### src/rtl/iic_pkg.sv
// Shared I2C definitions: FSM state encoding, acknowledge levels and byte width.
package iic_pkg;

   localparam int   BYTE_W = 8;
   localparam logic ACK    = 1'b0;
   localparam logic NACK   = 1'b1;

   typedef enum logic [2:0] {
      ST_IDLE,
      ST_ADDR,
      ST_ADDR_ACK,
      ST_RX,
      ST_RX_ACK,
      ST_TX,
      ST_TX_ACK,
      ST_WAIT_STOP
   } state_t;

endpackage

### src/rtl/iic_line_sync.sv
// Synchronizes the SCK and SDA pad levels into the system clock domain and
// flags their rising and falling edges from a one-flop history.
module iic_line_sync #(
   parameter int SYNC_STAGES = 2
) (
   input  logic clock,
   input  logic reset_n,
   input  logic sck_in,
   input  logic sda_in,
   output logic sck,
   output logic sda,
   output logic sck_rise,
   output logic sck_fall,
   output logic sda_rise,
   output logic sda_fall
);

   logic [SYNC_STAGES-1:0] sck_sync;
   logic [SYNC_STAGES-1:0] sda_sync;
   logic                   sck_prev;
   logic                   sda_prev;

   // Synchronizer chains plus history flops for edge detection.
   always_ff @(posedge clock or negedge reset_n) begin
      if (!reset_n) begin
         // NOTE: reset to 1, the idle bus level, so leaving reset on a quiet bus sees no edge.
         sck_sync <= '1;
         sda_sync <= '1;
         sck_prev <= 1'b1;
         sda_prev <= 1'b1;
      end else begin
         // NOTE: non-blocking assignments keep every stage one clock behind the previous one.
         sck_sync <= {sck_sync[SYNC_STAGES-2:0], sck_in};
         sda_sync <= {sda_sync[SYNC_STAGES-2:0], sda_in};
         sck_prev <= sck_sync[SYNC_STAGES-1];
         sda_prev <= sda_sync[SYNC_STAGES-1];
      end
   end

   assign sck      = sck_sync[SYNC_STAGES-1];
   assign sda      = sda_sync[SYNC_STAGES-1];
   assign sck_rise =  sck & ~sck_prev;
   assign sck_fall = ~sck &  sck_prev;
   assign sda_rise =  sda & ~sda_prev;
   assign sda_fall = ~sda &  sda_prev;

endmodule

### src/rtl/iic_target.sv
// I2C target: matches a 7-bit address, receives write bytes and serves read
// bytes from local logic. SDA is only ever pulled low (open-drain enable).
module iic_target
   import iic_pkg::*;
#(
   parameter logic [6:0] ADDR        = 7'h50,
   parameter int         SYNC_STAGES = 2
) (
   input  logic              clock,
   input  logic              reset_n,
   input  logic              sck_in,
   input  logic              sda_in,
   output logic              sda_oe,
   output logic              busy,
   output logic              rw,
   output logic [BYTE_W-1:0] rx_data,
   output logic              rx_valid,
   input  logic [BYTE_W-1:0] tx_data,
   output logic              tx_req,
   output logic              start_det,
   output logic              stop_det
);

   logic              sck, sda, sck_rise, sck_fall, sda_rise, sda_fall;
   logic              start_cond, stop_cond;
   state_t            state;
   logic [2:0]        bit_cnt;
   logic [BYTE_W-1:0] shreg;
   logic              pend;   // 8th bit taken, acknowledge due at next SCK fall
   logic              nack;   // initiator answered the last read byte with NACK

   iic_line_sync #(.SYNC_STAGES(SYNC_STAGES)) u_sync (
      .clock    (clock),
      .reset_n  (reset_n),
      .sck_in   (sck_in),
      .sda_in   (sda_in),
      .sck      (sck),
      .sda      (sda),
      .sck_rise (sck_rise),
      .sck_fall (sck_fall),
      .sda_rise (sda_rise),
      .sda_fall (sda_fall)
   );

   // SDA moving while SCK is high marks bus conditions rather than data.
   assign start_cond = sda_fall & sck;
   assign stop_cond  = sda_rise & sck;

   // Protocol FSM with bit counter, shift register and registered outputs.
   always_ff @(posedge clock or negedge reset_n) begin
      if (!reset_n) begin
         state     <= ST_IDLE;
         bit_cnt   <= '0;
         shreg     <= '0;
         pend      <= 1'b0;
         nack      <= 1'b0;
         sda_oe    <= 1'b0;
         busy      <= 1'b0;
         rw        <= 1'b0;
         rx_data   <= '0;
         rx_valid  <= 1'b0;
         tx_req    <= 1'b0;
         start_det <= 1'b0;
         stop_det  <= 1'b0;
      end else begin
         // NOTE: pulse outputs default low here so each branch only states when they fire.
         rx_valid  <= 1'b0;
         tx_req    <= 1'b0;
         start_det <= 1'b0;
         stop_det  <= 1'b0;
         if (start_cond) begin
            state     <= ST_ADDR;
            bit_cnt   <= '0;
            pend      <= 1'b0;
            sda_oe    <= 1'b0;
            busy      <= 1'b1;
            start_det <= 1'b1;
         end else if (stop_cond) begin
            state    <= ST_IDLE;
            bit_cnt  <= '0;
            pend     <= 1'b0;
            sda_oe   <= 1'b0;
            busy     <= 1'b0;
            stop_det <= 1'b1;
         end else begin
            case (state)
               ST_ADDR: begin
                  if (sck_rise && !pend) begin
                     shreg   <= {shreg[BYTE_W-2:0], sda};
                     bit_cnt <= bit_cnt + 3'd1;
                     if (bit_cnt == 3'd7) begin
                        // Address is the seven bits already shifted in; sda is R/W.
                        if (shreg[6:0] == ADDR) begin
                           rw   <= sda;
                           pend <= 1'b1;
                        end else begin
                           state <= ST_WAIT_STOP;
                           busy  <= 1'b0;
                        end
                     end
                  end else if (sck_fall && pend) begin
                     pend   <= 1'b0;
                     sda_oe <= (ACK == 1'b0);
                     state  <= ST_ADDR_ACK;
                  end
               end
               ST_ADDR_ACK: begin
                  if (sck_fall) begin
                     if (rw) begin
                        shreg   <= tx_data;
                        tx_req  <= 1'b1;
                        sda_oe  <= ~tx_data[BYTE_W-1];
                        bit_cnt <= '0;
                        state   <= ST_TX;
                     end else begin
                        sda_oe <= 1'b0;
                        state  <= ST_RX;
                     end
                  end
               end
               ST_RX: begin
                  if (sck_rise && !pend) begin
                     shreg   <= {shreg[BYTE_W-2:0], sda};
                     bit_cnt <= bit_cnt + 3'd1;
                     if (bit_cnt == 3'd7) begin
                        rx_data  <= {shreg[BYTE_W-2:0], sda};
                        rx_valid <= 1'b1;
                        pend     <= 1'b1;
                     end
                  end else if (sck_fall && pend) begin
                     pend   <= 1'b0;
                     sda_oe <= (ACK == 1'b0);
                     state  <= ST_RX_ACK;
                  end
               end
               ST_RX_ACK: begin
                  if (sck_fall) begin
                     sda_oe <= 1'b0;
                     state  <= ST_RX;
                  end
               end
               ST_TX: begin
                  if (sck_fall) begin
                     if (bit_cnt == 3'd7) begin
                        sda_oe  <= 1'b0;
                        bit_cnt <= '0;
                        state   <= ST_TX_ACK;
                     end else begin
                        sda_oe  <= ~shreg[BYTE_W-2];
                        shreg   <= {shreg[BYTE_W-2:0], 1'b0};
                        bit_cnt <= bit_cnt + 3'd1;
                     end
                  end
               end
               ST_TX_ACK: begin
                  if (sck_rise) begin
                     nack <= (sda == NACK);
                  end else if (sck_fall) begin
                     if (!nack) begin
                        shreg   <= tx_data;
                        tx_req  <= 1'b1;
                        sda_oe  <= ~tx_data[BYTE_W-1];
                        bit_cnt <= '0;
                        state   <= ST_TX;
                     end else begin
                        sda_oe <= 1'b0;
                        state  <= ST_WAIT_STOP;
                     end
                  end
               end
               default: begin
                  // IDLE and WAIT_STOP ignore SCK until a START or STOP.
               end
            endcase
         end
      end
   end

endmodule

### config.mk
export PLATFORM = asap7
export DESIGN_NAME = iic_target
export DESIGN_NICKNAME = d
export VERILOG_FILES = /design/src/rtl/iic_pkg.sv /design/src/rtl/iic_line_sync.sv /design/src/rtl/iic_target.sv
export SDC_FILE = /design/constraint.sdc
export NUM_CORES = 1
export LEC_CHECK = 0
export ABC_AREA = 0
export ABC_CLOCK_PERIOD_IN_PS = 409
export CAP_MARGIN = 20
export CORE_MARGIN = 1.2
export CORE_UTILIZATION = 35
export CORNER = TC
export DETAILED_ROUTE_END_ITERATION = 10
export DONT_BUFFER_PORTS = 1
export PLACE_DENSITY = 0.49
export SLEW_MARGIN = 10
export SYNTH_ARGS = -nofsm -noshare
export SYNTH_HDL_FRONTEND = slang
export SYNTH_SLANG_ARGS = --single-unit
### constraint.sdc
# times in ps, capacitances in fF
create_clock -name clock -period 409 [get_ports clock]
set_clock_uncertainty 10 [all_clocks]
set_input_delay 40.9 -clock clock [delete_from_list [all_inputs] [get_ports clock]]
set_output_delay 40.9 -clock clock [all_outputs]
set_load 2 [all_outputs]
==> results.txt, run 1 <==
----------------------------------------------------
[Die]
  Ports placed on the boundary ... 27
  Row count ... 34
  Horizontal die dimension ... 11.7 um
  Die Area ... 138 um^2
  Initial core utilization ... 35.8%
  Floorplan core area ... 85.3 um^2
  Die H ... 11.7 um

[Drt]
  M2 routed wirelength after detailed routing ... 261 um
  Detailed Route Iter0 Violations ... 58
  Routed M3 length ... 280 um
  Routed length per placed instance ... 1.80 um
  Post-route ant nets ... 0
  Initial DRT Pass Iterations ... 2
  Total M4 wirelength after detailed routing ... 47 um
  Vias per Instance ... 6.22
  Total via count in the routed design ... 2,104
  Wire length reported by the detailed router ... 608 um
  DRC violations left ... 0

[Timing]
  Slew headroom ... 47.4%
  Clock period minus final worst setup slack ... 350 ps
  Max-slew violation count ... 0
  Hold Violations, Final ... 0
  RSZ-0062 raised after global routing ... false
  Count of final setup violators ... 0
  Post-route fraction of the period consumed by the critical path ... 85.5%
  Setup total negative slack ... 0 ps
  Post-route setup slack ... 59.5 ps
  Measured slew at the worst slew-check pin ... 168 ps
  Achievable clock frequency ... 2860 MHz

[Power]
  Leakage power ... 22.3 nW
  P per Cell Area ... 11,000 nW/um^2
  Max IR drop VDD ... 2.60 mV
  Total design power ... 0.383 mW

[Layout]
  Antenna diode count ... 0
  Area delta synth->final ... 13.8%
  Leading cell types in the layout, fill and taps excluded ... DFFASRHQNx1_ASAP7_75t_R, TIEHIx1_ASAP7_75t_R, NAND2x1_ASAP7_75t_R
  Ratio of cells with drive above 1 in the final layout ... 28.5%
  Final net count ... 281

[Yosys]
  Count of warnings emitted by yosys ... 1
  Mapped cell area ... 30.5 um^2
  Post-Synthesis Mean Instance Area ... 0.139 um^2
  Predominant post-synthesis flop cell ... DFFASRHQNx1_ASAP7_75t_R
  Async SR Flop Fraction ... 100%
  Number of storage elements in the synthesis netlist ... 36
  Seq/Total Area, Yosys ... 44.7%
  Count of distinct cell types in the synthesized netlist ... 37
  Synthesized instance count ... 219

[Placed design]
  Gp weighted congestion ... 0.572
  Worst slack after detailed placement ... 63.9 ps
  PortBufs ... 0
  Final HPWL from detailed placement ... 441 um

[Clock tree]
  CTS tree ... built
  Register clock-pin slew on the reported worst setup and hold paths ... 36 ps
  Post-cts gate resize count ... 0
  CTS root buffer ... BUFx2_ASAP7_75t_R
  Clock net sink count ... 36
  Total number of H-tree levels ... 2
  Maximum clock insertion buffer count ... 2
  Clock latency on the worst-skew pair ... 53 ps
  Number of buffers created by CTS ... 5

[Critical path]
  Critical setup path kind ... reg -> reg
  R2r worst-path depth ... 6
  Launch point of the worst reg-to-reg path ... u_sync.sck_sync[1]$_DFF_PN1_
  Worst-path fanout max ... 14
  Reg-to-reg slack, setup ... 59 ps
  Endpoint of the worst-slack reg-to-reg timing path ... shreg[3]$_DFFE_PN0P_
  Required time at the endpoint of the critical path ... 436 ps
  Critical Path Source Type ... register
  Category of the worst setup path capture point ... register
  Signal arrival time at the worst endpoint ... 377 ps

[Global route]
  Largest net degree at the start of global routing ... 37
  Grt total ovfl ... 0
  Global Route Usage Sum ... 5.48%
  Wire length of the first global-routing pass ... 961 um
  Via count of the first global-routing pass ... 1,852

[Status]
  Status ... finished clean

[Hold path]
  Path category of the worst min-delay check ... in -> async

[Run]
  Maxcap violations ... 0

----------------------------------------------------
[registers in the layout, summed over array words and instances (netlist names)]
register         flops
nack                 1
rx_valid             1
tx_req               1
u_sync.sck_sync      2
u_sync.sda_sync      2
shreg                7
rw                   1
rx_data              8
sda_oe               1
busy                 1
u_sync.sda_prev      1
pend                 1
stop_det             1
bit_cnt              3
start_det            1
state                3
u_sync.sck_prev      1
[worst max-delay path: stages (launching register included)]
cell	delay, ps
DFFASRHQNx1_ASAP7_75t_R	113
INVx8_ASAP7_75t_R	17
OR4x1_ASAP7_75t_R	39
AO21x2_ASAP7_75t_R	29
AO221x1_ASAP7_75t_R	72
NAND2x1_ASAP7_75t_R	26
OA21x2_ASAP7_75t_R	25
[metal layers]
metal / global-route usage, % / share of wire, % / up-vias
M1: - / - / 796
M2: 12.9 / 43 / 1194
M3: 10.4 / 46 / 91
M4: 2.07 / 7.7 / 23
M5: 1.44 / 3.1 / 0
M6: 0 / 0 / 0
M7: 0 / 0 / -
[power by group]
part	internal, mW	switching [mW]	leakage, nW	total [mW]
logic	0.0902	0.0968	15.6	0.187
registers	0.108	0.0267	5.89	0.135
clock network	0.0261	0.0356	0.793	0.0617
[timing repair]
| action | in CTS | in global routing |
|---|---|---|
| hold endpoints to repair | 45 | 0 |
| setup buffers | 0 | 0 |
| endpoints found under the setup margin | 0 | 0 |
| hold buffers | 14 | 0 |
[cells in the mapped netlist (all sizes together) (2+ instances only)]
| cell type | count | area, um^2 |
|---|---|---|
| AO32 | 5 | 0.583 |
| OA211 | 4 | 0.467 |
| OA21 | 26 | 2.65 |
| DFFASRHQN | 36 | 13.6 |
| INV | 34 | 1.60 |
| NAND2 | 34 | 2.97 |
| AOI21 | 3 | 0.350 |
| OAI21 | 3 | 0.350 |
| NOR2 | 8 | 0.700 |
| AND2 | 9 | 0.787 |
| AND3 | 8 | 0.700 |
| OR2 | 6 | 0.554 |
| OR4 | 5 | 0.525 |
| OR3 | 7 | 0.612 |
| BUF | 9 | 1.30 |
| AO21 | 8 | 0.714 |
| AO221 | 5 | 0.729 |
| AND5 | 2 | 0.408 |
[layout make-up]
type	count	area [um^2]
Multi-Input combinational cell	139	14.0
Inverter	34	1.60
Tie cell	36	1.57
Timing Repair Buffer	17	1.28
Sequential cell	36	13.6
Tap cell	68	1.98
Clock inverter	1	0.0729
Clock buffer	7	0.642
Fill cell	470	50.5
[metrics by stage]
step	hold WS, ps	cell area (um^2)	cells	util, %
floorplan	4.23	32.1	254	-
global placement	10.7	33.0	316	38.7
detailed placement	10.8	33.0	316	38.7
CTS	5.42	34.8	338	40.8
global route	3.39	34.8	338	40.8
finish	3.40	34.8	338	40.8
[kinds of logic after synthesis]
kind of cell              synth area share, %
AOI/OAI and AO/OA                        20.6
DFF                                      44.7
xor gates and xnor gates                0.525
buffers and inverters                    9.50
other                                   0.143
and+or+nand+nor                          24.5
[worst max-delay path by stage]
stage                                 endpoint                          from
after floorplan           shreg[4]$_DFFE_PN0P_     u_sync.sck_prev$_DFF_PN1_
after detailed placement  shreg[3]$_DFFE_PN0P_  u_sync.sck_sync[1]$_DFF_PN1_
after global placement    shreg[3]$_DFFE_PN0P_  u_sync.sck_sync[1]$_DFF_PN1_
final                     shreg[3]$_DFFE_PN0P_  u_sync.sck_sync[1]$_DFF_PN1_
after global routing      shreg[3]$_DFFE_PN0P_  u_sync.sck_sync[1]$_DFF_PN1_
after CTS                 shreg[3]$_DFFE_PN0P_  u_sync.sck_sync[1]$_DFF_PN1_
(Power assumes the default switching activity.)
==> run 2, diff against run 1 <==
--- a/config.mk
+++ b/config.mk
@@ -17,4 +17,6 @@
 export SLEW_MARGIN = 10
 export SYNTH_ARGS = -nofsm -noshare
 export SYNTH_HDL_FRONTEND = slang
+export SYNTH_HIERARCHICAL = 1
+export SYNTH_MINIMUM_KEEP_SIZE = 0
 export SYNTH_SLANG_ARGS = --single-unit
==> run 2 against run 1 <==
  * Critical path depth is the same
  * Cell count rose by 3.8%
  * Critical endpoint is now shreg[4]$_DFFE_PN0P_
  * Sequential share of layout area decreased by 1.4 points
  * Power rose by 8.7%
  * Highest routed layer unchanged
==> results.txt, run 2 <==
----------------------------------------------------
[Status]
  Status ... finished clean

[Critical path]
  Required time at the endpoint of the critical path ... 437 ps
  Signal arrival time at the worst endpoint ... 381 ps
  CP endpoint ... shreg[4]$_DFFE_PN0P_
  Reg-to-reg slack, setup ... 56 ps
  Worst-path fanout max ... 14
  Category of the worst setup path capture point ... register
  Critical Path Source Type ... register
  Endpoint of the worst-slack reg-to-reg timing path ... shreg[4]$_DFFE_PN0P_
  Critical setup path kind ... reg -> reg
  R2r worst-path depth ... 6
  Launch point of the worst reg-to-reg path ... state[2]$_DFFE_PN0P_
  Crit path launch ... state[2]$_DFFE_PN0P_

[Placed design]
  Cell count after placement ... 327
  Worst slack after detailed placement ... 66.4 ps
  Final HPWL from detailed placement ... 449 um
  Gp weighted congestion ... 0.564
  Cell Area, Placed ... 34.0 um^2
  PortBufs ... 0

[Clock tree]
  CTS root buffer ... BUFx2_ASAP7_75t_R
  Register clock-pin slew on the reported worst setup and hold paths ... 38 ps
  Maximum clock insertion buffer count ... 2
  Number of buffers created by CTS ... 5
  Post-cts gate resize count ... 0
  Clock latency on the worst-skew pair ... 54 ps
  Clock net sink count ... 36
  Total number of H-tree levels ... 2
  CTS tree ... built

[Timing]
  Setup total negative slack ... 0 ps
  RSZ-0062 raised after global routing ... false
  Clock period minus final worst setup slack ... 353 ps
  Post-route setup slack ... 56.2 ps
  Achievable clock frequency ... 2830 MHz
  Measured slew at the worst slew-check pin ... 169 ps
  Post-route fraction of the period consumed by the critical path ... 86.3%
  Hold Violations, Final ... 0
  Hold WS ... 1.75 ps
  Max-slew violation count ... 0
  Slew headroom ... 47.3%
  Count of final setup violators ... 0

[Global route]
  Wire length of the first global-routing pass ... 1.01 mm
  Global Route Usage Sum ... 5.62%
  Via count of the first global-routing pass ... 1,975
  Largest net degree at the start of global routing ... 37
  Grt total ovfl ... 0

[Yosys]
  Post-synthesis adder-cell area fraction ... 0%
  Fraction of the mapped netlist area in compound gates ... 21.6%
  Simple-gate share of the synthesized area ... 25.5%
  Cell type with the highest aggregate area in the netlist ... DFFASRHQNx1_ASAP7_75t_R
  Mapped cell area ... 31.2 um^2
  Most numerous cell types in the synthesized netlist ... DFFASRHQNx1_ASAP7_75t_R, INVx1_ASAP7_75t_R, NAND2x1_ASAP7_75t_R, OA21x2_ASAP7_75t_R, AO21x1_ASAP7_75t_R
  Leading post-synthesis cells by cell area ... DFFASRHQNx1_ASAP7_75t_R, OA21x2_ASAP7_75t_R, NAND2x1_ASAP7_75t_R
  Synthesized instance count ... 230
  Synthesized-area fraction occupied by xor and xnor cells ... 0%
  Async SR Flop Fraction ... 100%
  Synth top area share ... 43.8%
  Combinational family with the most area after synthesis ... simple AND/OR/NAND/NOR gates
  Count of distinct cell types in the synthesized netlist ... 33
  Number of storage elements in the synthesis netlist ... 36
  Most frequently used cell type in the post-synthesis netlist ... DFFASRHQNx1_ASAP7_75t_R
  Predominant post-synthesis flop cell ... DFFASRHQNx1_ASAP7_75t_R
  Seq/Total Area, Yosys ... 43.8%
  Post-Synthesis Mean Instance Area ... 0.136 um^2
  Count of warnings emitted by yosys ... 33

[Die]
  Die H ... 11.8 um
  Ports placed on the boundary ... 27
  Horizontal die dimension ... 11.8 um
  Row count ... 34
  Initial core utilization ... 36.2%
  Floorplan core area ... 86.3 um^2
  Die Area ... 140 um^2

[Layout]
  Filler Cells Inserted ... 451
  Most flop-heavy register ... rx_data
  Ratio of cells with drive above 1 in the final layout ... 29.3%
  Final net count ... 294
  Area occupied by multi-input gates ... 14.7 um^2
  Area delta synth->final ... 15.6%
  Max reg flops ... 8
  Antenna diode count ... 0
  Flip-flop and latch area ... 13.6 um^2
  Leading registers by flop count ... rx_data x8, shreg x7
  Leading cell types in the layout, fill and taps excluded ... DFFASRHQNx1_ASAP7_75t_R, TIEHIx1_ASAP7_75t_R, INVx1_ASAP7_75t_R
  Post-route cell area ... 36.1 um^2
  Final Util ... 41.8%
  Number of non-filler instances in the completed layout ... 351

[Drt]
  DRC violations left ... 0
  Initial DRT Pass Iterations ... 3
  M2 routed wirelength after detailed routing ... 271 um
  Post-route ant nets ... 0
  Vias per Instance ... 6.20
  Detailed Route Iter0 Violations ... 42
  Wire length reported by the detailed router ... 619 um
  Routed length per placed instance ... 1.76 um
  Top routing layer in use ... M5
  Total via count in the routed design ... 2,175
  Routed M3 length ... 285 um
  Total M4 wirelength after detailed routing ... 47 um

[Hold path]
  Path category of the worst min-delay check ... in -> async

[Run]
  Maxcap violations ... 0

[Power]
  P per Cell Area ... 11,600 nW/um^2
  Leakage power ... 24.2 nW
  Max IR drop VDD ... 2.55 mV
  Total design power ... 0.417 mW

----------------------------------------------------
## run 2: cell count changes in the layout (fill, tap and decap cells not counted), moves of 5 or more
cell,change
AO21x1_ASAP7_75t_R,+10
AO221x1_ASAP7_75t_R,-5
NAND2x1_ASAP7_75t_R,-12
NOR2x1_ASAP7_75t_R,+6
## run 2: layer usage
| layer | track usage [%] | vias up |
|---|---|---|
| M1 | - | 837 |
| M2 | 14.3 | 1217 |
| M3 | 10.3 | 101 |
| M4 | 1.65 | 20 |
| M5 | 1.20 | 0 |
| M6 | 0 | 0 |
| M7 | 0 | - |
## run 2: kinds of logic (layout without fill, tap and decap cells)
kind of cell | Yosys count | after routing
DFF | 36 | 36
and+or+nand+nor | 85 | 85
AOI/OAI and AO/OA | 64 | 64
other | 2 | 36
buffers and inverters | 43 | 62
## run 2: timing repair
| item | in CTS | in global routing |
|---|---|---|
| endpoints found under the hold margin | 46 | 1 |
| hold buffers | 15 | 1 |
| setup buffers | 0 | 0 |
## run 2: how the worst min path moves through the flow
stage,depth (start not counted),from,endpoint
2_1_floorplan,0,reset_n,u_sync/sck_prev$_DFF_PN1_
3_3_place_gp,0,reset_n,u_sync/sda_sync[0]$_DFF_PN1_
3_5_place_dp,0,reset_n,u_sync/sda_sync[1]$_DFF_PN1_
4_1_cts,3,sck_in,u_sync/sck_sync[0]$_DFF_PN1_
5_1_grt,3,sda_in,u_sync/sda_sync[0]$_DFF_PN1_
6_report,1,reset_n,rx_valid$_DFF_PN0_
## run 2: report_power, final
group | switching (mW) | internal [mW] | leakage [nW] | total [mW]
logic | 0.109 | 0.0993 | 17.3 | 0.208
registers | 0.0298 | 0.106 | 5.79 | 0.136
clock network | 0.0382 | 0.0345 | 1.08 | 0.0727
## run 2: cell type report
type                       instances  area share (%)
clock buffer                       7            2.14
timing repair buffer              21            4.45
sequential                        36            37.8
inverter                          33            4.61
tie                               36            4.37
multi-input combinational        149            40.8
clock inverter                     1           0.283
tap                               68            5.50
## run 2: worst max-delay path, stage by stage (launching register included)
cell and delay (ps):
DFFASRHQNx1_ASAP7_75t_R 103, AND2x2_ASAP7_75t_R 40, OA211x2_ASAP7_75t_R 32, AO21x2_ASAP7_75t_R 30, OR4x2_ASAP7_75t_R 71, NAND2x1_ASAP7_75t_R 21
OA21x2_ASAP7_75t_R 24
==> run 3, diff against run 2 <==
--- a/config.mk
+++ b/config.mk
@@ -13,7 +13,6 @@
 export CORNER = TC
 export DETAILED_ROUTE_END_ITERATION = 10
 export DONT_BUFFER_PORTS = 1
-export PLACE_DENSITY = 0.49
 export SLEW_MARGIN = 10
 export SYNTH_ARGS = -nofsm -noshare
 export SYNTH_HDL_FRONTEND = slang
==> run 3 against run 2 <==
  * The flow now finishes with violations (negative hold slack)
  * Clock-buffer cell count stayed put
  * Critical path depth fell by 1
  * First-iteration DRC count up 19%
  * Fmax increased by 2.3%
  * Critical endpoint is now shreg[0]$_DFFE_PN0P_
  * Largest power group unchanged
==> results.txt, run 3 (synthesis results as in run 2) <==
----------------------------------------------------
[Layout]
  Ratio of cells with drive above 1 in the final layout ... 29.3%
  Leading registers by flop count ... rx_data x8, shreg x7
  Final Util ... 41.6%
  Most flop-heavy register ... rx_data
  Antenna diode count ... 0
  Area delta synth->final ... 15.1%
  Final net count ... 294
  Leading cell types in the layout, fill and taps excluded ... DFFASRHQNx1_ASAP7_75t_R, TIEHIx1_ASAP7_75t_R, INVx1_ASAP7_75t_R
  Post-route cell area ... 35.9 um^2
  Max reg flops ... 8

[Critical path]
  Critical Path Source Type ... register
  Cell-by-cell trace of the critical path ... INVx1 -> OA211x2 -> OR4x2 -> NAND2x1 -> OA21x2
  R2r worst-path depth ... 5
  Launch point of the worst reg-to-reg path ... state[0]$_DFFE_PN0P_
  Crit path max-delay cell type ... DFFASRHQNx1_ASAP7_75t_R
  Endpoint of the worst-slack reg-to-reg timing path ... shreg[0]$_DFFE_PN0P_
  Critical setup path kind ... reg -> reg
  Reg-to-reg slack, setup ... 64 ps
  Crit path launch ... state[0]$_DFFE_PN0P_
  Category of the worst setup path capture point ... register
  Worst-path fanout max ... 14
  Signal arrival time at the worst endpoint ... 370 ps
  Longest individual stage delay on the worst path ... 101 ps
  Required time at the endpoint of the critical path ... 434 ps

[Timing]
  Count of final setup violators ... 0
  Achievable clock frequency ... 2900 MHz
  Slew headroom ... 44.6%
  Measured slew at the worst slew-check pin ... 177 ps
  Clock period minus final worst setup slack ... 345 ps
  Hold WS ... -0.538 ps
  RSZ-0062 raised after global routing ... false
  Max-slew violation count ... 0
  Post-route fraction of the period consumed by the critical path ... 84.3%
  Post-route setup slack ... 64.1 ps
  Setup total negative slack ... 0 ps
  Hold Violations, Final ... 2

[Drt]
  Initial DRT Pass Iterations ... 3
  Routed length per placed instance ... 1.68 um
  Wire length reported by the detailed router ... 589 um
  Detailed Route Iter0 Violations ... 50
  Total via count in the routed design ... 2,163
  Vias per Instance ... 6.16
  Post-route ant nets ... 0
  DRC violations left ... 0

[Global route]
  Largest net degree at the start of global routing ... 37
  Global Route Usage Sum ... 5.28%
  Wire length of the first global-routing pass ... 947 um
  Grt total ovfl ... 0
  Via count of the first global-routing pass ... 1,939

[Power]
  Leakage power ... 24.0 nW
  Max IR drop VDD ... 2.54 mV
  P per Cell Area ... 11,300 nW/um^2

[Clock tree]
  Count of buffers added by post-CTS timing repair for setup ... 0
  Clock net sink count ... 36
  CTS root buffer ... BUFx2_ASAP7_75t_R
  Number of buffers created by CTS ... 5
  Register clock-pin slew on the reported worst setup and hold paths ... 35 ps
  Total number of H-tree levels ... 2
  CTS tree ... built
  Clock latency on the worst-skew pair ... 53 ps
  Maximum clock insertion buffer count ... 2

[Die]
  Ports placed on the boundary ... 27
  Initial core utilization ... 36.2%
  Row count ... 34
  Horizontal die dimension ... 11.8 um
  Die Area ... 140 um^2
  Die H ... 11.8 um
  Floorplan core area ... 86.3 um^2

[Hold path]
  Path category of the worst min-delay check ... in -> async

[Placed design]
  Gp weighted congestion ... 0.575
  Final HPWL from detailed placement ... 426 um
  Worst slack after detailed placement ... 75.3 ps
  Cell Area, Placed ... 34.1 um^2
  PortBufs ... 0

[Status]
  Failing checks ... negative hold slack
  Status ... finished with violations

[Run]
  Maxcap violations ... 0

----------------------------------------------------
==> run 3: how the worst max path moves through the flow <==
stage	slack [ps]	to
6_report	64	shreg[0]$_DFFE_PN0P_
2_1_floorplan	86	rx_data[1]$_DFFE_PN0P_
4_1_cts	66	shreg[6]$_DFFE_PN0P_
5_1_grt	51	shreg[2]$_DFFE_PN0P_
3_5_place_dp	75	shreg[2]$_DFFE_PN0P_
3_3_place_gp	76	rx_data[0]$_DFFE_PN0P_
==> run 3: power by group <==
group | internal [mW] | leakage (nW) | switching, mW
clock network | 0.0261 | 0.793 | 0.0360
registers | 0.106 | 5.79 | 0.0347
logic | 0.100 | 17.4 | 0.103
total | 0.233 | 24.0 | 0.174
==> run 3: area by class of cell <==
class	count	area, um^2
well taps	68	1.98
tie cells	36	1.57
inverters	33	1.66
multi-input cells	149	14.7
repair buffers	21	1.62
clock buffers	7	0.642
fillers	449	50.3
flip-flops and latches	36	13.6
clock inverters	1	0.0729
==> run 3: metrics by stage <==
| stage | cells | total power, mW |
|---|---|---|
| floorplan | 264 | 0.332 |
| global placement | 328 | 0.341 |
| detailed placement | 328 | 0.342 |
| CTS | 351 | 0.408 |
| global route | 351 | 0.423 |
| finish | 351 | 0.407 |
==> run 3: what timing repair did <==
item | in CTS | in global routing
hold buffers | 15 | 0
endpoints found under the setup margin | 0 | 0
hold endpoints to repair | 46 | 0
resized for setup | 0 | 0
==> run 3: routing by layer <==
| layer | wire [um] | track usage [%] |
|---|---|---|
| M5 | 17 | 1.52 |
| M6 | 0 | 0 |
| M3 | 295 | 10.6 |
| M4 | 43 | 1.88 |
| M2 | 232 | 11.8 |
| M7 | 0 | 0 |
==> run 3: worst max-delay path, delay by kind of cell, from the launching register on <==
kind	cells	cell delay, ps
compound gates	2	77
buf+inv	1	44
flops	1	101
simple gates	2	92
